==> src/rtl/sym_serializer.sv <==
// Parallel-to-serial line stage: one-entry valid/ready hold buffer feeding an LSB-first
// shifter, with a comma preamble after enable and comma idles when no symbol is buffered.
module sym_serializer #(
   parameter int                 SYM_W     = 10,
   parameter int                 SYNC_SYMS = 4,
   parameter logic [SYM_W-1:0]   COMMA     = 10'b0011111010
) (
   input  logic             clk,
   input  logic             rst,
   input  logic             enb,
   input  logic [SYM_W-1:0] data_in,
   input  logic             data_valid,
   output logic             data_ready,
   output logic             ser_out,
   output logic             sym_start,
   output logic             sync_done
);

   localparam int CNT_W = $clog2(SYM_W);
   localparam int SC_W  = $clog2(SYNC_SYMS + 1);
   localparam logic [CNT_W-1:0] LAST_BIT = CNT_W'(SYM_W - 1);
   localparam logic [SC_W-1:0]  SYNC_LIM = SC_W'(SYNC_SYMS);

   typedef enum logic [1:0] {OFF, SYNC, DATA} state_t;

   state_t             state, state_n;
   logic [CNT_W-1:0]   bit_cnt, bit_cnt_n;
   logic [SC_W-1:0]    sync_cnt, sync_cnt_n;
   logic [SYM_W-1:0]   shreg, shreg_n;
   logic [SYM_W-1:0]   hold, hold_n;
   logic               hold_full, hold_full_n;
   logic               ser_n, start_n, sync_done_n;
   logic [SYM_W-1:0]   sym;
   logic               load;

   // Handshake: a symbol transfers at any posedge where data_valid && data_ready.
   // data_ready depends only on registers, never on data_valid.
   assign data_ready = (state != OFF) && !hold_full;

   always_ff @(posedge clk or posedge rst) begin
      if (rst) begin
         state     <= OFF;
         bit_cnt   <= '0;
         sync_cnt  <= '0;
         shreg     <= '0;
         hold      <= '0;
         hold_full <= 1'b0;
         ser_out   <= 1'b0;
         sym_start <= 1'b0;
         sync_done <= 1'b0;
      end else begin
         state     <= state_n;
         bit_cnt   <= bit_cnt_n;
         sync_cnt  <= sync_cnt_n;
         shreg     <= shreg_n;
         hold      <= hold_n;
         hold_full <= hold_full_n;
         ser_out   <= ser_n;
         sym_start <= start_n;
         sync_done <= sync_done_n;
      end
   end

   always_comb begin
      state_n     = state;
      bit_cnt_n   = bit_cnt;
      sync_cnt_n  = sync_cnt;
      shreg_n     = shreg;
      hold_n      = hold;
      hold_full_n = hold_full;
      ser_n       = ser_out;
      start_n     = sym_start;
      sym         = COMMA;
      load        = 1'b0;

      if (data_valid && data_ready) begin
         hold_n      = data_in;
         hold_full_n = 1'b1;
      end

      unique case (state)
         OFF: begin
            if (enb) begin
               state_n    = SYNC;
               sync_cnt_n = SC_W'(1);
               load       = 1'b1;
            end
         end
         default: begin
            if (!enb) begin
               // Disable wins over everything, including a same-cycle handshake.
               state_n     = OFF;
               bit_cnt_n   = '0;
               sync_cnt_n  = '0;
               hold_full_n = 1'b0;
               ser_n       = 1'b0;
               start_n     = 1'b0;
            end else if (bit_cnt == LAST_BIT) begin
               load = 1'b1;
               if (state == SYNC && sync_cnt < SYNC_LIM) begin
                  sync_cnt_n = sync_cnt + 1'b1;
               end else begin
                  state_n = DATA;
                  if (hold_full) begin
                     sym         = hold;
                     hold_full_n = 1'b0;
                  end
               end
            end else begin
               bit_cnt_n = bit_cnt + 1'b1;
               ser_n     = shreg[0];
               shreg_n   = {1'b0, shreg[SYM_W-1:1]};
               start_n   = 1'b0;
            end
         end
      endcase

      if (load) begin
         bit_cnt_n = '0;
         ser_n     = sym[0];
         shreg_n   = sym >> 1;
         start_n   = 1'b1;
      end

      sync_done_n = (state_n == DATA);
   end

endmodule
==> config.mk <==
export PLATFORM = ihp-sg13g2
export DESIGN_NAME = sym_serializer
export DESIGN_NICKNAME = d
export VERILOG_FILES = /design/src/rtl/sym_serializer.sv
export SDC_FILE = /design/constraint.sdc
export NUM_CORES = 1
export LEC_CHECK = 0
export BUFFER_PORTS_ARGS = -buffer_cell sg13g2_buf_4
export CORE_MARGIN = 24
export CORE_UTILIZATION = 52
export DETAILED_ROUTE_END_ITERATION = 8
export HOLD_SLACK_MARGIN = 0.05
export PLACE_DENSITY_LB_ADDON = 0.12
export SYNTH_ARGS = -nofsm -noshare
export SYNTH_HDL_FRONTEND = slang
export SYNTH_SLANG_ARGS = --single-unit
==> constraint.sdc <==
create_clock -name clk -period 1.3 [get_ports clk]
set_input_delay 0.39 -clock clk [delete_from_list [all_inputs] [get_ports clk]]
set_output_delay 0.39 -clock clk [all_outputs]
set_load 0.05 [all_outputs]
# After elaboration in Yosys (flattened, before gate mapping)
# Cells that the tools add are included.
# totals
regBits	33
latchBits	0
mem_bits_rw	0
rom_bits	0
output_inout_bits	4
word_cells	72
n_memories	0
# classes
addsub	2
n_mul	0
n_div	0
magnitude_cmp	1
n_eq_ne	9
shifts	0
mux	41
bitwise_logic	0
n_reduce_logical	10
# op_table
op	n
two-way mux 10 bit	9
two-way mux 1 bit	18
two-way mux 4 bit	4
two-way mux 3 bit	5
two-way mux 2 bit	5
!= test 2 bit, second input constant	3
!= test 3 x 1 -> 1 bit, second input constant	2
AND reduction 3 bit	2
adder 4 x 1 -> 4 bit, second input constant	1
== test 4 bit, second input constant	1
nonzero test 2 bit	2
adder 3 x 1 -> 3 bit, second input constant	1
logical AND 1 bit	3
less-than comparator 3 bit, second input constant	1
!= test 3 bit, second input constant	1
== test 2 x 1 -> 1 bit, second input constant	1
== test 2 bit, second input constant	1
zero test 2 bit	1
AND reduction 2 bit	1
zero test 1 bit	1

# Logic depth before layout (Yosys ltp)
# depth
word_depth	9
ltp_mapped	5
depth_no_buf	4

# Worst setup path before layout
# No wires, ideal clock.
# synth_timing
kind	register -> output
start	register state[0]
end	output port data_ready
arrival_time_ns	0.660
required_ns	0.910
path_slack_ns	0.250
stages_incl_launch_ff	3
path_buffers	0
cell_sequence	dfrbpq_1 nor2_2 nor2_1
# synth_via
elab_chain_cells	2
# synth_rtl
item	line_no	rtl
from (decl)	26	state_t state, state_n;
from (signal assigned)	52	state <= state_n;
nonzero test 2 bit	38	assign data_ready = (state != OFF) && !hold_full;
logical AND 1 bit	38	
to (decl)	13	output logic data_ready,
# Every way passes these cells.

# Worst setup path after layout
# Ends and elaborated chain as after synthesis.

==> flow_summary.yaml <==
pwr:
  peakVddDrop_mv: 6.43
  p_seq_share_pct: 68.9
  p_leak_nw: 127
  p_comb_share_pct: 10.3
  p_int_mw: 1.89
  p_switching_mw: 0.401
  p_clk_share_pct: 20.7
  powerDensity_nw_per_um2: 726
  swShare_pct: 17.5
  power_mw: 2.29
sta:
  drv_fanout: 0
  setup_viol: 0
  finalHoldViolations: 0
  finClkSkew_ns: 0.00317
  fin_crit_ns: 1.14
  slew_headroom_pct: 90.8
  period_share_pct: 87.6
  fin_setup_tns_ns: 0
  rsz0062_at_grt: "false"
  max_freq_ghz: 0.878
  timing.hold.ws_ns: 0.287
  tightestPinTransition_ns: 0.232
  slew_viol_final: 0
  setup_ws_ns: 0.161
synthesis:
  synth_compound_area_share_pct: 11.7
  seq_area_frac_synth_pct: 57.0
  synth-seq-cells: 32
  synth_comb_area_leader: "simple AND/OR/NAND/NOR gates"
  synth_mux_area_share_pct: 3.96
  synth_area_per_cell_um2: 18.3
  synth_area_um2: 2750
  synthesis.nets: 164
  synth_cell_types: 24
  synth_top_area_share_pct: 57.0
  synthSimpleGateAreaFrac_pct: 21.2
  netlist_instances: 150
  yosys.area_share.xor_xnor_pct: 1.58
  yosysTopAreaCell: "dfrbpq_1"
  synth_area_leaders: "dfrbpq_1 57%, nor2_1 6.1%, o21ai_1 5.6%"
  ys_warn_count: 1
die:
  start_util_pct: 55.8
  core_um2: 4930
  die-width_um: 121
  io_pins: 18
  placementRows: 18
  chipHeight_um: 121
  die-area_um2: 14600
  taps: 0
critical_path:
  startpoint_type: "register"
  critPathMaxFanout: 7
  crit_path_max_incr_delay_ns: 0.25
  cpLargestDelayFamily: "flip-flops"
  critPathArrivalTime_ns: 0.75
  crit_chain: "nor2_2 -> nor2_1 -> buf_4"
  required_ns: 0.91
  worst_path_max_delay_cell: "dfrbpq_1"
  crit_path_end_kind: "primary output"
  critPathBufInv: 1
  worstSetupPathType: "reg -> out"
drt:
  drc_errors: 0
  via_per_inst: 5.93
  vias: 1092
  dr.pass1.iters: 4
  ant_nets: 0
  drt-wirelength-per-cell_um: 23.4
  routed_wl_mm: 4.31
  drtIter0Drc: 50
place:
  port-buffer-count: 17
  place_congestion: 0.462
  dp_hpwl_mm: 3.35
  pre_cts_ws_ns: 0.134
finish:
  antenna_cells: 0
  layout.nets: 200
  final_cell_mix: "32 x dfrbpq_1, 27 x buf_4, 23 x nor2_1"
  final_common_cell: "dfrbpq_1"
  area_growth_pct: 14.8
  multi_input_area_um2: 1060
  n_fill_cell: 252
  regArea_um2: 1570
  layout-drive-gt1-share_pct: 23.9
run:
  cap_violations: 0
clock_tree:
  cts_tree: "done"
  cts_setup_buffers: 0
  path_clk_slew_ns: 0.04
  root_buffer: "buf_4"
  ctsHoldBuffers: 0
  cts.sinks: 32
  htreeDepth: 3
  clock_latency_ns: 0.22
  cts_buffers: 9
  ctsResizeCount: 0
  cts_max_path_buffers: 2
grt:
  grt_use_total_pct: 4.62
  overflow: 0
  grt_max_degree: 9
  grt_pass1_vias: 1155
  grt_pass1_wl_mm: 7.11
  antenna_found_initial: 0
status:
  outcome: "finished clean"
hold_path:
  hp-class: "reg -> reg"
## sequential cells by signal, indices dropped and copies added (netlist names)
register   flops
state          2
shreg          9
sync_cnt       3
sync_done      1
bit_cnt        4
hold_full      1
sym_start      1
hold          10
ser_out        1
## power groups by stage
| stage | Sequential, mW | Combinational (mW) | Clock (mW) |
|---|---|---|---|
| after floorplan | 1.59 | 0.162 | 0 |
| after global placement | 1.59 | 0.233 | 0 |
| after detailed placement | 1.60 | 0.239 | 0 |
| after CTS | 1.58 | 0.240 | 0.487 |
| after global routing | 1.60 | 0.264 | 0.528 |
| final | 1.58 | 0.237 | 0.475 |
## Yosys cell counts
cell type   n
nand2_1    11
a22oi_1     5
buf_8       2
xnor2_1     3
nor3_2      7
a221oi_1    1
nor2_2      5
a21oi_1     8
or4_1       1
o21ai_1    17
a21o_1      2
nor2_1     23
nor4_1      3
nor2b_1     2
mux2_1      6
inv_1       9
and2_1      1
buf_1       2
nand2b_1    2
buf_4       1
nand3_1     4
dfrbpq_1   32
nand2b_2    2
or2_2       1
## worst paths after layout
check                      startpoint    endpoint  slack (ns)  cells past startpoint
setup / recovery             state[0]  data_ready        0.16                      3
max in group asynchronous         rst   hold_full        0.51                      3
hold reg to reg              shreg[8]    shreg[8]        0.29                      2
hold / removal               shreg[8]    shreg[8]        0.29                      2
setup reg to reg           bit_cnt[1]    shreg[3]        0.26                      5
min in group asynchronous         rst    shreg[2]        0.48                      2
## logic make-up (layout without fill, tap and decap cells)
| kind of cell | Yosys count | in the layout |
|---|---|---|
| buf+inv | 14 | 48 |
| simple gates | 62 | 62 |
| mux | 6 | 6 |
| flops | 32 | 32 |
| xor+xnor | 3 | 3 |
| compound gates | 33 | 33 |
## cell type report
cell class / instances / area share [%]
Sequential cell: 32 / 49.7
Timing Repair Buffer: 30 / 11.1
Inverter: 9 / 1.55
Multi-Input combinational cell: 104 / 33.5
Clock buffer: 9 / 4.14
## stage by stage
| step | cell area (um2) | instances | util, % |
|---|---|---|---|
| after floorplan | 2750 | 150 | - |
| after global placement | 3030 | 175 | 61.4 |
| after detailed placement | 3030 | 175 | 61.4 |
| after CTS | 3160 | 184 | 64.0 |
| after global routing | 3160 | 184 | 64.0 |
| final | 3160 | 184 | 64.0 |
## worst reg2reg max path: stages (launching register included)
cell and delay [ns]:
dfrbpq_1 0.22, nand2b_2 0.17, or4_1 0.28, buf_2 0.14, nor2_1 0.08, nor3_2 0.05
## routing by layer
metal / vias to the layer above / routed length, um / global-route usage [%]
Metal2: 471 / 2350 / 12.0
Metal1: 605 / - / -
Metal4: 0 / 118 / 0
Metal3: 16 / 1840 / 7.07
Metal5: - / 0 / 0
Power figures use the tool's default switching activity.
